--- config.mk ---
export PLATFORM = ihp-sg13g2
export DESIGN_NAME = tl_rx_credits_received_tracker
export DESIGN_NICKNAME = d
export VERILOG_FILES = /design/src/rtl/tl_rx_credits_received_tracker.sv
export SDC_FILE = /design/constraint.sdc
export NUM_CORES = 1
export LEC_CHECK = 0
export ABC_AREA = 1
export BUFFER_PORTS_ARGS = -buffer_cell sg13g2_buf_2
export CAP_MARGIN = 20
export CORE_MARGIN = 25
export CORE_UTILIZATION = 60
export DETAILED_ROUTE_END_ITERATION = 16
export PLACE_DENSITY = 0.83
export SLEW_MARGIN = 10
export SYNTH_ARGS = -nofsm -noshare
export SYNTH_HDL_FRONTEND = slang
export SYNTH_SLANG_ARGS = --single-unit
export TNS_END_PERCENT = 1
--- constraint.sdc ---
create_clock -name clk -period 4.5 [get_ports clk]
set_clock_uncertainty 0.2 [all_clocks]
set_input_delay 0.9 -clock clk [delete_from_list [all_inputs] [get_ports clk]]
set_output_delay 0.9 -clock clk [all_outputs]
set_load 0.02 [all_outputs]
--- src/rtl/tl_rx_credits_received_tracker.sv ---
// tl_rx_credits_received_tracker: per-class CREDITS_RECEIVED counters for the TL RX write path
module tl_rx_credits_received_tracker #(
  parameter int HDR_CREDS_WIDTH       = 12,
  parameter int DATA_CREDS_WIDTH      = 16,
  parameter int BUFFER_IN_DW_WIDTH    = 10,
  parameter int BUFFER_IN_CREDS_WIDTH = 9
) (
  input  logic                             clk,
  input  logic                             arst,
  input  logic                             tlp_valid,
  output logic                             tlp_ready,
  input  logic [1:0]                       fc_type,
  input  logic                             has_data,
  input  logic [BUFFER_IN_DW_WIDTH-1:0]    buffer_in_dw,
  input  logic [5:0]                       hdr_scale_vec,
  input  logic [5:0]                       data_scale_vec,
  input  logic                             tlp_commit,
  input  logic                             tlp_discard,
  output logic                             pending,
  output logic [HDR_CREDS_WIDTH-1:0]       rcv_hdr,
  output logic [DATA_CREDS_WIDTH-1:0]      rcv_data,
  output logic [BUFFER_IN_CREDS_WIDTH-1:0] buffer_in_creds,
  output logic [1:0]                       hdr_scale,
  output logic [1:0]                       data_scale
);
  localparam logic [HDR_CREDS_WIDTH-1:0]  HM8  = HDR_CREDS_WIDTH'(255);
  localparam logic [HDR_CREDS_WIDTH-1:0]  HM10 = HDR_CREDS_WIDTH'(1023);
  localparam logic [DATA_CREDS_WIDTH-1:0] DM12 = DATA_CREDS_WIDTH'(4095);
  localparam logic [DATA_CREDS_WIDTH-1:0] DM14 = DATA_CREDS_WIDTH'(16383);
  localparam logic [BUFFER_IN_DW_WIDTH:0] R3   = 3;
  localparam logic [BUFFER_IN_DW_WIDTH:0] R15  = 15;
  localparam logic [BUFFER_IN_DW_WIDTH:0] R63  = 63;
  typedef enum logic {IDLE, PENDING} state_t;
  state_t                             state, state_nxt;
  logic [1:0]                         cls;
  logic [HDR_CREDS_WIDTH-1:0]         hdr_cnt [3];
  logic [DATA_CREDS_WIDTH-1:0]        data_cnt [3];
  logic                               accept, commit;
  logic [1:0]                         hs_in, ds_in;
  logic [BUFFER_IN_DW_WIDTH:0]        len;
  logic [BUFFER_IN_CREDS_WIDTH-1:0]   creds_in;
  logic [HDR_CREDS_WIDTH-1:0]         hmask;
  logic [DATA_CREDS_WIDTH-1:0]        dmask;
  always_comb begin
    state_nxt = state;
    accept    = 1'b0;
    commit    = 1'b0;
    if (state == IDLE) begin
      accept    = tlp_valid && fc_type != 2'b11;
      state_nxt = accept ? PENDING : IDLE;
    end else begin
      commit    = tlp_commit && !tlp_discard;
      state_nxt = (tlp_commit || tlp_discard) ? IDLE : PENDING;
    end
  end
  always_comb begin
    hs_in    = fc_type == 2'd2 ? hdr_scale_vec[5:4] : fc_type == 2'd1 ? hdr_scale_vec[3:2] : hdr_scale_vec[1:0];
    ds_in    = fc_type == 2'd2 ? data_scale_vec[5:4] : fc_type == 2'd1 ? data_scale_vec[3:2] : data_scale_vec[1:0];
    // a zero length field with payload encodes the maximum 1024 DW
    len      = {buffer_in_dw == '0, buffer_in_dw};
    creds_in = !has_data ? '0 :
               ds_in == 2'b11 ? BUFFER_IN_CREDS_WIDTH'((len + R63) >> 6) :
               ds_in == 2'b10 ? BUFFER_IN_CREDS_WIDTH'((len + R15) >> 4) :
                                BUFFER_IN_CREDS_WIDTH'((len + R3) >> 2);
    hmask    = hdr_scale == 2'b11 ? '1 : hdr_scale == 2'b10 ? HM10 : HM8;
    dmask    = data_scale == 2'b11 ? '1 : data_scale == 2'b10 ? DM14 : DM12;
    rcv_hdr  = (cls == 2'd2 ? hdr_cnt[2] : cls == 2'd1 ? hdr_cnt[1] : hdr_cnt[0]) & hmask;
    rcv_data = (cls == 2'd2 ? data_cnt[2] : cls == 2'd1 ? data_cnt[1] : data_cnt[0]) & dmask;
  end
  assign tlp_ready = state == IDLE;
  assign pending   = state == PENDING;
  always_ff @(posedge clk or posedge arst) begin
    if (arst) begin
      state           <= IDLE;
      cls             <= '0;
      hdr_scale       <= '0;
      data_scale      <= '0;
      buffer_in_creds <= '0;
      for (int i = 0; i < 3; i++) begin
        hdr_cnt[i]  <= '0;
        data_cnt[i] <= '0;
      end
    end else begin
      state <= state_nxt;
      if (accept) begin
        cls             <= fc_type;
        hdr_scale       <= hs_in;
        data_scale      <= ds_in;
        buffer_in_creds <= creds_in;
      end
      // counters wrap at the width implied by the scale latched for this TLP
      for (int i = 0; i < 3; i++)
        if (commit && cls == 2'(i)) begin
          hdr_cnt[i]  <= (hdr_cnt[i] + 1'b1) & hmask;
          data_cnt[i] <= (data_cnt[i] + DATA_CREDS_WIDTH'(buffer_in_creds)) & dmask;
        end
    end
  end
endmodule
--- ihp-sg13g2_excerpts/config.mk ---
# Excerpt of ihp-sg13g2/config.mk
# The design's config.mk overrides what is set with ?=.
export DONT_USE_CELLS += \
sg13g2_lgcp_1 \
sg13g2_sighold \
sg13g2_slgcp_1 \
sg13g2_dfrbp_2
export IO_PLACER_V ?= Metal2
export IO_PLACER_H ?= Metal3
export CORE_MARGIN ?= 17.5
export PLACE_DENSITY ?= 0.65
export MIN_ROUTING_LAYER    ?= Metal2
export MAX_ROUTING_LAYER    ?= Metal5
--- ihp-sg13g2_excerpts/tech.lef ---
# Excerpt of ihp-sg13g2/lef/sg13g2_tech.lef
LAYER Metal2
  TYPE ROUTING ;
  DIRECTION VERTICAL ;
  PITCH 0.48 ;
  WIDTH 0.20 ;
END Metal2
LAYER Metal3
  TYPE ROUTING ;
  DIRECTION HORIZONTAL ;
  PITCH 0.42 ;
  WIDTH 0.20 ;
END Metal3
LAYER Metal4
  TYPE ROUTING ;
  DIRECTION VERTICAL ;
  PITCH 0.48 ;
  WIDTH 0.20 ;
END Metal4
LAYER Metal5
  TYPE ROUTING ;
  DIRECTION HORIZONTAL ;
  PITCH 0.42 ;
  WIDTH 0.20 ;
END Metal5
# Excerpt of ihp-sg13g2/lef/sg13g2_stdcell.lef
SITE CoreSite
  CLASS CORE ;
  SIZE 0.48 BY 3.78 ;
END CoreSite
--- ihp-sg13g2_excerpts/setRC.tcl ---
# Excerpt of ihp-sg13g2/setRC.tcl
# kohm/um and pF/um, for estimates until the routed wires are extracted.
set_layer_rc -layer Metal2 -resistance 2.53519E-03 -capacitance 1.69121E-04
set_layer_rc -layer Metal3 -resistance 1.54329E-03 -capacitance 1.82832E-04
set_layer_rc -layer Metal4 -resistance 6.31424E-04 -capacitance 1.66454E-04
set_layer_rc -layer Metal5 -resistance 6.84051E-04 -capacitance 8.57431E-05
set_wire_rc -signal -resistance 2.07259E-03 -capacitance 1.73072E-04
set_wire_rc -clock -resistance 2.48603E-03 -capacitance 1.44812E-04
--- ihp-sg13g2_excerpts/cells.lib ---
/* Parts of the Liberty data used for synthesis and timing (excerpt, values as in the source).
   Cells: for some kinds of gate, the type with the most total area after synthesis of the first
   run. It also covers part of the worst setup path after synthesis of the first run. Delay tables
   are given for some arcs of that path. Further tables are examples, with their first few index
   points only. Other cells, attributes and tables are omitted. */
/* ihp-sg13g2/lib/sg13g2_stdcell_typ_1p20V_25C.lib */
library (sg13g2_stdcell_typ_1p20V_25C) {
  delay_model : table_lookup;
  capacitive_load_unit (1,pf);
  leakage_power_unit : "1pW";
  time_unit : "1ns";
  voltage_unit : "1V";
  nom_temperature : 25;
  nom_voltage : 1.2;
  operating_conditions (sg13g2_stdcell_typ_1p20V_25C) {
    process : 1;
    temperature : 25;
    voltage : 1.2;
  }
  power_lut_template (POWER_7x7ds1) {
    variable_1 : input_transition_time;
    variable_2 : total_output_net_capacitance;
  }
  lu_table_template (TIMING_DELAY_7x7ds1) {
    variable_1 : input_net_transition;
    variable_2 : total_output_net_capacitance;
  }
  power_lut_template (passive_POWER_7x1ds1) {
    variable_1 : input_transition_time;
  }
  cell (sg13g2_dfrbpq_1) {
    area : 48.9888;
    cell_leakage_power : 510.516;
    pin (Q) {
      direction : "output";
      function : "IQ";
      max_capacitance : 0.3;
    }
    pin (CLK) {
      direction : "input";
      capacitance : 0.00276968;
      internal_power () {
        rise_power (passive_POWER_7x1ds1) {
          index_1 ("0.0186, 0.0966");
          values ( \
            "0.0110468, 0.0106605" \
          );
        }
      }
    }
    pin (D) {
      direction : "input";
      capacitance : 0.00141962;
    }
    pin (RESET_B) {
      direction : "input";
      capacitance : 0.00508666;
    }
    ff (IQ,IQN) {
      clear : "RESET_B'";
      clocked_on : "CLK";
      next_state : "D";
    }
  }
  cell (sg13g2_nand2_1) {
    area : 7.2576;
    cell_leakage_power : 81.2456;
    pin (Y) {
      direction : "output";
      function : "!(A*B)";
      max_capacitance : 0.3;
    }
    pin (A) {
      direction : "input";
      capacitance : 0.00288593;
    }
    pin (B) {
      direction : "input";
      capacitance : 0.00297812;
    }
  }
  cell (sg13g2_nand2b_1) {
    area : 9.072;
    pin (Y) {
      direction : "output";
      function : "!(!A_N*B)";
      max_capacitance : 0.3;
      timing () {
        related_pin : "A_N";
        timing_sense : positive_unate;
        timing_type : combinational;
        cell_fall (TIMING_DELAY_7x7ds1) {
          index_1 ("0.0186, 0.0966, 0.174, 0.3294, 0.6408, 1.263, 2.5074");
          index_2 ("0.001, 0.0234, 0.039, 0.0648, 0.108, 0.18, 0.3");
          values ( \
            "0.0626503, 0.158686, 0.222765, 0.32854, 0.505194, 0.799829, 1.29049", \
            "0.0948581, 0.191487, 0.25572, 0.361616, 0.538731, 0.83314, 1.32399", \
            "0.11484, 0.211766, 0.276001, 0.381948, 0.558875, 0.853438, 1.34449", \
            "0.142651, 0.240671, 0.305152, 0.411212, 0.588038, 0.882696, 1.37386", \
            "0.179495, 0.280579, 0.34457, 0.450354, 0.627321, 0.922105, 1.41301", \
            "0.224471, 0.333789, 0.397423, 0.502937, 0.67897, 0.973889, 1.46451", \
            "0.27708, 0.403655, 0.467955, 0.573956, 0.750569, 1.04411, 1.53455" \
          );
        }
      }
    }
    pin (A_N) {
      direction : "input";
      capacitance : 0.00224218;
    }
    pin (B) {
      direction : "input";
      capacitance : 0.00302537;
    }
  }
  cell (sg13g2_nor2_1) {
    area : 7.2576;
    cell_leakage_power : 82.9235;
    pin (Y) {
      direction : "output";
      function : "!(A+B)";
      max_capacitance : 0.3;
      internal_power () {
        related_pin : "B";
        rise_power (POWER_7x7ds1) {
          index_1 ("0.0186, 0.0966");
          index_2 ("0.001, 0.0234");
          values ( \
            "0.00214703, 0.00254861", \
            "0.00206685, 0.00230515" \
          );
        }
      }
    }
    pin (A) {
      direction : "input";
      capacitance : 0.00304068;
    }
    pin (B) {
      direction : "input";
      capacitance : 0.00291906;
    }
  }
  cell (sg13g2_nor2b_1) {
    area : 9.072;
    pin (Y) {
      direction : "output";
      function : "!(A+!B_N)";
      max_capacitance : 0.3;
      timing () {
        related_pin : "A";
        timing_sense : negative_unate;
        timing_type : combinational;
        cell_rise (TIMING_DELAY_7x7ds1) {
          index_1 ("0.0186, 0.0966, 0.174, 0.3294, 0.6408, 1.263, 2.5074");
          index_2 ("0.001, 0.0234, 0.039, 0.0648, 0.108, 0.18, 0.3");
          values ( \
            "0.035322, 0.168088, 0.258256, 0.406608, 0.655046, 1.06863, 1.75833", \
            "0.0582541, 0.20336, 0.293643, 0.442558, 0.691437, 1.1055, 1.79641", \
            "0.0706163, 0.236802, 0.328509, 0.477004, 0.725775, 1.13966, 1.83025", \
            "0.0874777, 0.29499, 0.396034, 0.549591, 0.798989, 1.21307, 1.90281", \
            "0.110197, 0.382883, 0.507566, 0.682776, 0.945476, 1.363, 2.05223", \
            "0.139934, 0.503086, 0.664438, 0.88547, 1.19399, 1.64713, 2.34657", \
            "0.178388, 0.659803, 0.878622, 1.17002, 1.56731, 2.11396, 2.89765" \
          );
        }
      }
    }
    pin (A) {
      direction : "input";
      capacitance : 0.00292348;
    }
    pin (B_N) {
      direction : "input";
      capacitance : 0.00226593;
    }
  }
}
### Use of the excerpt's cells after synthesis of the first run

Instances and area:

| cell | count | area (sq um) |
|---|---|---|
| dfrbpq_1 | 100 | 4898.9 |
| nor2_1 | 130 | 943.5 |
| nand2_1 | 114 | 827.4 |
| nor2b_1 | 10 | 90.7 |
| nand2b_1 | 7 | 63.5 |
| other types (22) | 428 | 4120.2 |
| all cells | 789 | 10944.2 |

### Worst setup path after synthesis of the first run, arc by arc

OpenSTA, ideal clock, no wires.

| start of the path | value |
|---|---|
| path type | input -> register |
| input arrival | 0.9000 ns |

Arc by arc:

| cell | pins | transitions | slew at the input (ns) | fanout | load capacitance (pF) | cell delay (ns) |
|---|---|---|---|---|---|---|
| nand2b_1 | A_N to Y | fall to fall | 0.0000 | 2 | 0.0060 | 0.0764 |
| nor2b_1 | A to Y | fall to rise | 0.0582 | 1 | 0.0029 | 0.0589 |
| inv_1 | A to Y | rise to fall | 0.0509 | 3 | 0.0085 | 0.0492 |
| nor3_1 | C to Y | fall to rise | 0.0380 | 1 | 0.0023 | 0.0728 |
| buf_1 | A to X | rise to rise | 0.0718 | 8 | 0.0222 | 0.1348 |
| nand2_1 | A to Y | rise to fall | 0.0991 | 3 | 0.0107 | 0.1026 |
| nor3_1 | C to Y | fall to rise | 0.0835 | 2 | 0.0080 | 0.1400 |
| nand2_1 | A to Y | rise to fall | 0.1455 | 3 | 0.0110 | 0.1180 |
| nor3_1 | C to Y | fall to rise | 0.0936 | 2 | 0.0081 | 0.1441 |
| xnor2_1 | B to Y | rise to rise | 0.1474 | 1 | 0.0014 | 0.1156 |

| end of the path | value |
|---|---|
| arrival | 1.9124 ns |
| data required time | 4.1698 ns |
| path slack | 2.2574 ns |

==> results of run 1 <==
## synthesized netlist by cell type
cell      instances  area [sq um]
a21oi_1          47           426
and3_1            5          63.5
a22oi_1           8          86.8
nor2b_2           1          12.7
o21ai_1          47           426
nor3_2            1          16.3
nand2b_2          2          29.0
a221oi_1         22           319
nand3b_1          4          50.8
nand2_2          14           152
buf_1            19           138
nand4_1           9          98.0
a21oi_2           1          14.5
a21o_1            3          38.1
nor4_1            2          21.8
buf_8             6           142
nand2b_1          7          63.5
xnor2_1          45           653
nand3_1          31           281
nor2_1          130           943
nand2_1         114           827
inv_1           114           621
dfrbpq_1        100          4900
xor2_1           18           261
nor3_1           26           236
nor2_2            3          32.7
nor2b_1          10          90.7
## sequential cells by signal (all words and copies together), names as in the netlist
signal / count
hdr_scale: 2
data_cnt: 48
buffer_in_creds: 9
hdr_cnt: 36
pending: 1
data_scale: 2
cls: 2
## stage by stage
step           area, sq um  setup WS, ns  std cells
2_1_floorplan        10900          1.47        789
3_3_place_gp         11600          1.73        871
3_5_place_dp         11600          1.68        871
4_1_cts              12000          1.44        900
5_1_grt              12000          1.28        900
6_report             12000          1.45        900
## cell type report
cell class	instances	area, sq um
Sequential cell	100	4900
Clock inverter	12	65.3
Multi-Input combinational cell	550	5150
Inverter	114	621
Timing Repair Buffer	107	907
Fill cell	904	5750
Clock buffer	17	392
## final timing paths
| check | from | endpoint | slack, ns | cells after the start |
|---|---|---|---|---|
| worst min-delay path | hdr_cnt[28]$_DFFE_PP0P_ | hdr_cnt[28]$_DFFE_PP0P_ | 0.09 | 1 |
| worst max register to register | cls[0]$_DFFE_PP0P_ | data_cnt[27]$_DFFE_PP0P_ | 2.00 | 12 |
| min in group asynchronous | arst | data_cnt[32]$_DFFE_PP0P_ | 0.76 | 2 |
| worst min register to register | hdr_cnt[28]$_DFFE_PP0P_ | hdr_cnt[28]$_DFFE_PP0P_ | 0.09 | 1 |
| worst max-delay path | cls[0]$_DFFE_PP0P_ | rcv_hdr[3] | 1.45 | 8 |
| max in group asynchronous | arst | data_cnt[8]$_DFFE_PP0P_ | 2.28 | 6 |
## routing by layer
metal / part of all wire [%] / track usage [%] / vias up
Metal1: - / - / 2832
Metal2: 52 / 22.0 / 2575
Metal3: 44 / 13.7 / 140
Metal4: 3.5 / 0 / 4
Metal5: 0.12 / 0 / -
## cells by family after synthesis
family	share of synthesized area [%]
buffers and inverters	8.22
AO/OA/AOI/OAI	12.0
XOR/XNOR	8.36
flip-flops	44.8
AND/OR/NAND/NOR	26.7
## power by group
part / total (mW) / switching, mW / internal (mW)
logic: 0.820 / 0.497 / 0.323
clock network: 0.502 / 0.225 / 0.276
registers: 1.63 / 0.136 / 1.50
==> reports/qor.csv, run 1 <==
metric;value;unit
Critical Path AT;1.95;ns
failing checks;fanout limit;
CP dominant cell by count;buf_1;
diodes inserted;0;
Detailed Place HPWL;17300;um
Slew Limit Fails;0;
Tap Count;0;
IO Pins;73;
Die ar.;0.0342;sq mm
crit path max fanout;8;
final hold vios;0;
drt first-iter violations;370;
CTS Hold Bufs;0;
largest net degree at the start of global routing;17;
Metal2 WL;11300;um
cell family with most CP delay;buffers and inverters;
DR DRC count;0;
setup violators final;0;
Die W;185;um
min-delay worst type;register to register;
Ys Warns;1;
post-synthesis cell count;789;
most common cell after layout, fill and taps aside;nor2_1;
Reg clk slew, reported paths;0.04;ns
crit path time final;3.05;ns
synthesized area per cell;13.9;sq um
DR vias;5551;
count of port buffers added during placement;72;
Crit-path slowest cell;buf_1;
CTS tree;built;
placer's final routability congestion estimate;0.566;
slew margin rel.;85.6;%
routed length per placed instance;24.1;um
Least-Margin Pin Slew;0.360;ns
CP endpoint kind;primary output;
# clock sinks;100;
CP bufs+invs;5;
most frequent cells in the layout;130 x nor2_1, 126 x inv_1, 114 x nand2_1;
Crit Path Class;register to primary output;
CP peak stage delay;0.23;ns
Metal3 routed WL;9620;um
WP data required;3.40;ns
row cnt;35;
post-CTS sizing;0;
Total Routed Length;21700;um
CTS root buffer;buf_4;
Syn Nets;819;
grt ovf;0;
post-detailed-route count of antenna-violating nets;0;
Power Density;245;mW/mm^2
layout cell share with drive strength beyond 1;12.3;%
RSZ-0062 raised after global routing;false;
Max IR drop VDD;0.00342;V
CP Launch Type;register;
area grow syn2layout;9.91;%
Max clock buf depth;2;
post-synth cell types;27;
drt via density;6.17;
CTS HTree Levels;4;
Post-CTS Setup Inserts;0;
P_leak;417;nW
vias in the first global route;5505;
antenna violations before repair;0;
die height;185;um
Final Util;67.7;%
clock latency on the worst-skew pair;0.34;ns
mapped cell area;0.0109;sq mm
drt first pass iters;4;
worst hold slack;0.0873;ns
first-pass GRT wire length;34900;um
Core ar.;0.0178;sq mm
Seq cells post-synth;100;
total negative setup slack;0;ns
Max Freq;328;MHz
max_cap viols;0;
Seq/Total Area, Yosys;44.8;%
max-fanout violation count;1;
fin crit share;67.8;%
status;complete, but fails checks;
fin nets;920;
number of CTS-inserted buffers;17;
Metal4 wire len;751;um
crit-path cells;inv_1 -> nor2_1 -> buf_1 -> nor2_1 -> buf_1 -> buf_1 -> a221oi_1 -> buf_2;
Initial Util;61.6;%
GRT Overall Usage;8.72;%
total power draw;2.95;mW
Power figures use the tool's default switching activity.
==> run 2, diff against run 1 <==
--- a/config.mk
+++ b/config.mk
@@ -5,13 +5,13 @@
 export SDC_FILE = /design/constraint.sdc
 export NUM_CORES = 1
 export LEC_CHECK = 0
-export ABC_AREA = 1
+export ABC_AREA = 0
 export BUFFER_PORTS_ARGS = -buffer_cell sg13g2_buf_2
 export CAP_MARGIN = 20
 export CORE_MARGIN = 25
-export CORE_UTILIZATION = 60
+export CORE_UTILIZATION = 55
 export DETAILED_ROUTE_END_ITERATION = 16
-export PLACE_DENSITY = 0.83
+export PLACE_DENSITY = 0.79
 export SLEW_MARGIN = 10
 export SYNTH_ARGS = -nofsm -noshare
 export SYNTH_HDL_FRONTEND = slang
==> constraint.sdc (replaced) <==
create_clock -name clk -period 2.6 [get_ports clk]
set_clock_uncertainty 0.2 [all_clocks]
set_input_delay 0.52 -clock clk [delete_from_list [all_inputs] [get_ports clk]]
set_output_delay 0.52 -clock clk [all_outputs]
set_load 0.02 [all_outputs]
==> run 2 against run 1 <==
  * The run still ends with fanout limit unresolved
  * First-iteration DRC count rose by 21%
  * Synthesized area up 18%
  * Combinational power is 49% higher
  * Sequential cell count unchanged
  * Global-route usage shrank 0.53 points
  * Critical path type unchanged
  * Largest cell class unchanged
  * Highest routed layer is now Metal4
==> reports/qor.csv, run 2 <==
metric;value;unit;change
crit path time final;2.34;ns;
max-fanout violation count;1;;unchanged
Die W;203;um;+9.8%
max_cap viols;0;;unchanged
setup violators final;0;;unchanged
fin nets;1026;;+12%
CP dominant cell by count;buf_1;;
DR vias;6313;;+14%
drt via density;6.28;;+1.7%
CP bufs+invs;4;;-1
Least-Margin Pin Slew;0.435;ns;+0.0744 ns
reg2reg end;data_cnt[15]$_DFFE_PP0P_;;
post-synthesis cell count;902;;+14%
Die ar.;0.0413;sq mm;+21%
most frequent cells in the layout;104 x nand2_1, 101 x nor2_1, 100 x dfrbpq_1;;
mapped cell area;0.0129;sq mm;+18%
Seq/Total Area, Yosys;37.9;%;-6.8 points
Critical Path AT;1.62;ns;-0.33 ns
post-CTS sizing;0;;unchanged
# clock sinks;100;;unchanged
final hold vios;0;;unchanged
Reg clk slew, reported paths;0.03;ns;about the same
DR DRC count;0;;unchanged
Crit-path slowest cell;dfrbpq_1;;
Initial Util;56.0;%;-5.6 points
drt first-iter violations;447;;+21%
antenna violations before repair;0;;unchanged
most common cell after layout, fill and taps aside;nand2_1;;
die height;203;um;+9.8%
total negative setup slack;0;ns;unchanged
CP peak stage delay;0.27;ns;+0.04 ns
Power Density;368;mW/mm^2;+50%
first-pass GRT wire length;40400;um;+16%
max reg flops;48;;unchanged
Core ar.;0.0231;sq mm;+30%
number of CTS-inserted buffers;17;;unchanged
row cnt;40;;+14%
placer's final routability congestion estimate;0.520;;-8.1%
register area;0.00490;sq mm;unchanged
crit-path cells;buf_1 -> buf_1 -> buf_1 -> mux2_1 -> nor2_1 -> a21oi_1 -> buf_2;;
cell family with most CP delay;buffers and inverters;;
Crit Path Class;register to primary output;;
Critical R2R Launch;buffer_in_creds[2]$_DFFE_PP0P_;;
layout cell share with drive strength beyond 1;10.6;%;-1.7 points
largest net degree at the start of global routing;17;;unchanged
Detailed Place HPWL;19300;um;+12%
Slew Limit Fails;0;;unchanged
largest area contributor in the netlist;dfrbpq_1;;
top cells by area, synth;dfrbpq_1 38%, xnor2_1 8.4%, nand2_1 5.8%, nor2_1 5.7%, o21ai_1 5.3%;;
clock latency on the worst-skew pair;0.30;ns;-0.04 ns
Synth Flop Type;dfrbpq_1;;
Critical Path Sink;rcv_hdr[5];;
RSZ-0062 raised after global routing;false;;
Total Routed Length;25100;um;+16%
most frequent cell after synthesis;nand2_1;;
vias in the first global route;6346;;+15%
post-detailed-route count of antenna-violating nets;0;;unchanged
WP depth;7;;-1
min-delay worst type;register to register;;
final instance area;0.0143;sq mm;+19%
Max clock buf depth;2;;unchanged
CTS root buffer;buf_8;;
Synth top area share;37.9;%;-6.8 points
FILL cells;1223;;+35%
Ys Warns;1;;unchanged
placed cell areas;0.0135;sq mm;+16%
area grow syn2layout;10.5;%;
drt first pass iters;5;;+1
fin crit share;89.9;%;
CP endpoint kind;primary output;;
P_leak;629;nW;+51%
Tap Count;0;;unchanged
WP data required;1.88;ns;-1.52 ns
CTS Hold Bufs;0;;unchanged
grt ovf;0;;unchanged
Seq cells post-synth;100;;unchanged
Post-CTS Setup Inserts;0;;unchanged
Reg2Reg Depth;11;;-1
Max Freq;428;MHz;
status;complete, but fails checks;;
failing checks;fanout limit;;
R2R setup slack;0.29;ns;-1.71 ns
footprint of the multi-input gates;0.00716;sq mm;+39%
Metal3 routed WL;10900;um;+13%
top flop regs;data_cnt x48, hdr_cnt x36, buffer_in_creds x9;;
Metal2 WL;13400;um;+18%
post-synth cell types;36;;+33%
CTS tree;built;;
CTS HTree Levels;4;;unchanged
IO Pins;73;;unchanged
crit path max fanout;8;;unchanged
routed length per placed instance;25.0;um;+3.6%
synth cell count leaders;104 x nand2_1, 101 x nor2_1, 100 x dfrbpq_1;;
count of port buffers added during placement;72;;unchanged
GRT Overall Usage;8.19;%;-0.53 points
Syn Nets;932;;+14%
Max IR drop VDD;0.0115;V;+240%
synthesized area per cell;14.3;sq um;+3.2%
Metal4 wire len;841;um;+12%
CP Launch Type;register;;
diodes inserted;0;;unchanged
Biggest register;data_cnt;;
slew margin rel.;82.7;%;-3.0 points
crit path from;cls[1]$_DFFE_PP0P_;;
-- run 2: through the flow --
| stage | std cells | hold WS, ns | util, % | setup slack [ns] | power, mW |
|---|---|---|---|---|---|
| floorplan | 902 | 0.0605 | - | 0.500 | 3.51 |
| global placement | 977 | 0.0702 | 58.3 | 0.295 | 3.82 |
| detailed placement | 977 | 0.0769 | 58.3 | 0.242 | 3.85 |
| CTS | 1006 | 0.0850 | 61.9 | 0.246 | 5.27 |
| global route | 1006 | 0.103 | 61.9 | 0.0984 | 5.48 |
| finish | 1006 | 0.0841 | 61.9 | 0.263 | 5.25 |
-- run 2: metal layers --
layer	part of all wire (%)	vias to the layer above	track usage, %
Metal1	-	3309	-
Metal2	53	2855	20.7
Metal3	43	149	12.7
Metal5	0	-	0
Metal4	3.3	0	0.180
-- run 2: worst reg2reg max path, stage by stage (launching register included) --
cell	delay (ns)
dfrbpq_1	0.19
buf_1	0.16
a22oi_1	0.11
o21ai_1	0.07
a221oi_1	0.35
o21ai_1	0.24
a21oi_2	0.13
a221oi_1	0.07
nor4_2	0.24
buf_1	0.21
or4_1	0.14
nand3_1	0.07
-- run 2: logic make-up after synthesis --
| logic type | Yosys count | share of synthesized area, % |
|---|---|---|
| AO/OA/AOI/OAI | 175 | 13.4 |
| XOR/XNOR | 101 | 11.3 |
| buffers and inverters | 107 | 6.67 |
| flip-flops | 100 | 37.9 |
| multiplexers | 34 | 4.78 |
| AND/OR/NAND/NOR | 385 | 25.9 |
-- run 2: how the worst min path moves through the flow --
stage                            startpoint                       to  slack [ns]  cells past startpoint
floorplan           hdr_cnt[19]$_DFFE_PP0P_  hdr_cnt[19]$_DFFE_PP0P_        0.06                      1
global placement    hdr_cnt[19]$_DFFE_PP0P_  hdr_cnt[19]$_DFFE_PP0P_        0.07                      1
detailed placement  hdr_cnt[19]$_DFFE_PP0P_  hdr_cnt[19]$_DFFE_PP0P_        0.08                      1
CTS                 hdr_cnt[19]$_DFFE_PP0P_  hdr_cnt[19]$_DFFE_PP0P_        0.08                      1
global route        hdr_cnt[19]$_DFFE_PP0P_  hdr_cnt[19]$_DFFE_PP0P_        0.10                      1
finish              hdr_cnt[19]$_DFFE_PP0P_  hdr_cnt[19]$_DFFE_PP0P_        0.08                      1
-- run 2: power breakdown --
| part | switching [mW] | internal [mW] |
|---|---|---|
| combinational | 0.713 | 0.511 |
| clock | 0.470 | 0.935 |
| sequential | 0.222 | 2.40 |
| total | 1.40 | 3.85 |
-- run 2: cell type report --
class                           instances  share of cell area, %
Clock buffer                           17                   5.25
Clock inverter                         12                  0.458
Inverter                               30                   1.16
Multi-Input combinational cell        695                   50.1
Sequential cell                       100                   34.3
Timing Repair Buffer                  152                   8.68
==> run 3, diff against run 2 <==
--- a/config.mk
+++ b/config.mk
@@ -8,7 +8,7 @@
 export ABC_AREA = 0
 export BUFFER_PORTS_ARGS = -buffer_cell sg13g2_buf_2
 export CAP_MARGIN = 20
-export CORE_MARGIN = 25
+export CORE_MARGIN = 20
 export CORE_UTILIZATION = 55
 export DETAILED_ROUTE_END_ITERATION = 16
 export PLACE_DENSITY = 0.79
==> run 3 against run 2 <==
  * The run still ends with fanout limit unresolved
  * Sequential share of layout area hardly changed
  * Cell count hardly changed
  * Global-route usage is 0.64 points higher
  * Via count is 0.78% lower
  * Sequential power hardly changed
  * Worst setup slack better by 0.039 ns
  * First-iteration DRC count is 26% lower
  * Die area is 9.6% lower
  * Clock power hardly changed
  * Count of clock-buffer cells in the layout stayed put
  * Design area hardly changed
  * Worst hold slack worse by 0.0020 ns
  * Critical endpoint is now rcv_data[7]
==> reports/qor.csv, run 3 (synthesized netlist as in run 2, its figures left out) <==
metric;value;unit;change
Die W;193;um;-4.9%
CP Launch Type;register;;
highest routing layer actually used;Metal4;;
Core ar.;0.0225;sq mm;-2.5%
WP data required;1.88;ns;about the same
Tap Count;0;;unchanged
CP endpoint kind;primary output;;
RSZ-0062 raised after global routing;false;;
setup violators final;0;;unchanged
DR vias;6264;;-0.78%
IO Pins;73;;unchanged
Biggest register;data_cnt;;
Initial Util;57.4;%;+1.4 points
Least-Margin Pin Slew;0.415;ns;-0.0200 ns
min-delay src;hdr_cnt[31]$_DFFE_PP0P_;;
drt via density;6.23;;-0.68%
placer's final routability congestion estimate;0.542;;+4.3%
Metal2 WL;13000;um;-2.8%
min-delay worst type;register to register;;
first-pass GRT wire length;38500;um;-4.8%
worst hold slack;0.0821;ns;-0.00201 ns
max-fanout violation count;1;;unchanged
P_leak;597;nW;-5.0%
routed length per placed instance;24.1;um;-3.4%
R2R setup slack;0.38;ns;+0.09 ns
Reg clk slew, reported paths;0.03;ns;about the same
FILL cells;1159;;-5.2%
number of CTS-inserted buffers;17;;unchanged
top flop regs;data_cnt x48, hdr_cnt x36, buffer_in_creds x9;;
CTS Hold Bufs;0;;unchanged
Critical Path AT;1.58;ns;-0.04 ns
diodes inserted;0;;unchanged
Total Routed Length;24200;um;-3.5%
row cnt;39;;-2.5%
most frequent cells in the layout;104 x nand2_1, 101 x nor2_1, 100 x dfrbpq_1;;
Power Density;367;mW/mm^2;-0.32%
crit path time final;2.30;ns;-0.0386 ns
die height;193;um;-4.9%
pre-CTS setup slack;0.260;ns;+0.0178 ns
area grow syn2layout;10.5;%;about the same
Die ar.;0.0373;sq mm;-9.6%
placed cell areas;0.0135;sq mm;about the same
drt first pass iters;4;;-1
vias in the first global route;6061;;-4.5%
Crit Path Class;register to primary output;;
final instance area;0.0143;sq mm;about the same
post-CTS sizing;0;;unchanged
fin nets;1025;;-0.097%
failing checks;fanout limit;;
count of port buffers added during placement;72;;unchanged
Max Freq;435;MHz;+1.7%
CTS HTree Levels;4;;unchanged
crit path max fanout;8;;unchanged
total power draw;5.23;mW;-0.34%
max_cap viols;0;;unchanged
Reg2Reg Depth;11;;unchanged
layout cell share with drive strength beyond 1;10.5;%;-0.089 points
clock latency on the worst-skew pair;0.30;ns;about the same
worst setup margin;0.302;ns;+0.0386 ns
fin crit share;88.4;%;-1.5 points
max reg flops;48;;unchanged
post-detailed-route count of antenna-violating nets;0;;unchanged
Critical R2R Launch;buffer_in_creds[2]$_DFFE_PP0P_;;
Critical Path Sink;rcv_data[7];;
Post-CTS Setup Inserts;0;;unchanged
Max clock buf depth;2;;unchanged
Slew Limit Fails;0;;unchanged
reg2reg end;data_cnt[13]$_DFFE_PP0P_;;
Max IR drop VDD;0.00734;V;-36%
GRT Overall Usage;8.83;%;+0.64 points
Detailed Place HPWL;18900;um;-2.2%
total negative setup slack;0;ns;unchanged
Metal4 wire len;695;um;-17%
largest net degree at the start of global routing;17;;unchanged
grt ovf;0;;unchanged
DR DRC count;0;;unchanged
final hold vios;0;;unchanged
crit path from;cls[1]$_DFFE_PP0P_;;
CTS root buffer;buf_8;;
drt first-iter violations;331;;-26%
status;complete, but fails checks;;
Metal3 routed WL;10500;um;-3.4%
# clock sinks;100;;unchanged
antenna violations before repair;0;;unchanged
most common cell after layout, fill and taps aside;nand2_1;;
slew margin rel.;83.5;%;+0.80 points
CTS tree;built;;
[run 3: changes by cell type in the layout (fill, tap and decap cells not counted), sizes merged]
cell,before,now
buf,169,168
[run 3: layout make-up]
class	count	area, sq um	area share, %
Multi-Input combinational cell	695	7160	50.2
Sequential cell	100	4900	34.3
Timing Repair Buffer	151	1240	8.66
Clock buffer	17	749	5.25
Inverter	30	165	1.16
Clock inverter	12	65.3	0.458
[run 3: worst max-delay path, stage by stage, from the launching register on]
cell	delay [ns]
dfrbpq_1	0.25
buf_1	0.22
buf_1	0.19
buf_1	0.19
mux2_1	0.20
nor2_1	0.06
a21oi_1	0.06
buf_2	0.12
[run 3: worst min path at each step]
stage	end	depth (start not counted)
6_report	hdr_cnt[31]$_DFFE_PP0P_	1
5_1_grt	hdr_cnt[19]$_DFFE_PP0P_	1
4_1_cts	hdr_cnt[31]$_DFFE_PP0P_	1
3_5_place_dp	hdr_cnt[31]$_DFFE_PP0P_	1
3_3_place_gp	hdr_cnt[19]$_DFFE_PP0P_	1
2_1_floorplan	hdr_cnt[19]$_DFFE_PP0P_	1
[run 3: per-stage QoR]
| stage | util (%) | std cells |
|---|---|---|
| after floorplan | - | 902 |
| after detailed placement | 59.8 | 976 |
| after global placement | 59.8 | 976 |
| after global routing | 63.4 | 1005 |
| final | 63.4 | 1005 |
| after CTS | 63.4 | 1005 |
[run 3: routing by layer]
| metal | vias to the layer above | global-route usage (%) |
|---|---|---|
| Metal5 | - | 0 |
| Metal4 | 0 | 0.0241 |
| Metal3 | 126 | 13.7 |
| Metal2 | 2829 | 22.6 |
| Metal1 | 3309 | - |
[run 3: power by group]
| part | total (mW) | internal [mW] | switching (mW) |
|---|---|---|---|
| Sequential | 2.62 | 2.40 | 0.223 |
| Combinational | 1.21 | 0.510 | 0.697 |
| Clock | 1.40 | 0.935 | 0.468 |
| Total | 5.23 | 3.84 | 1.39 |
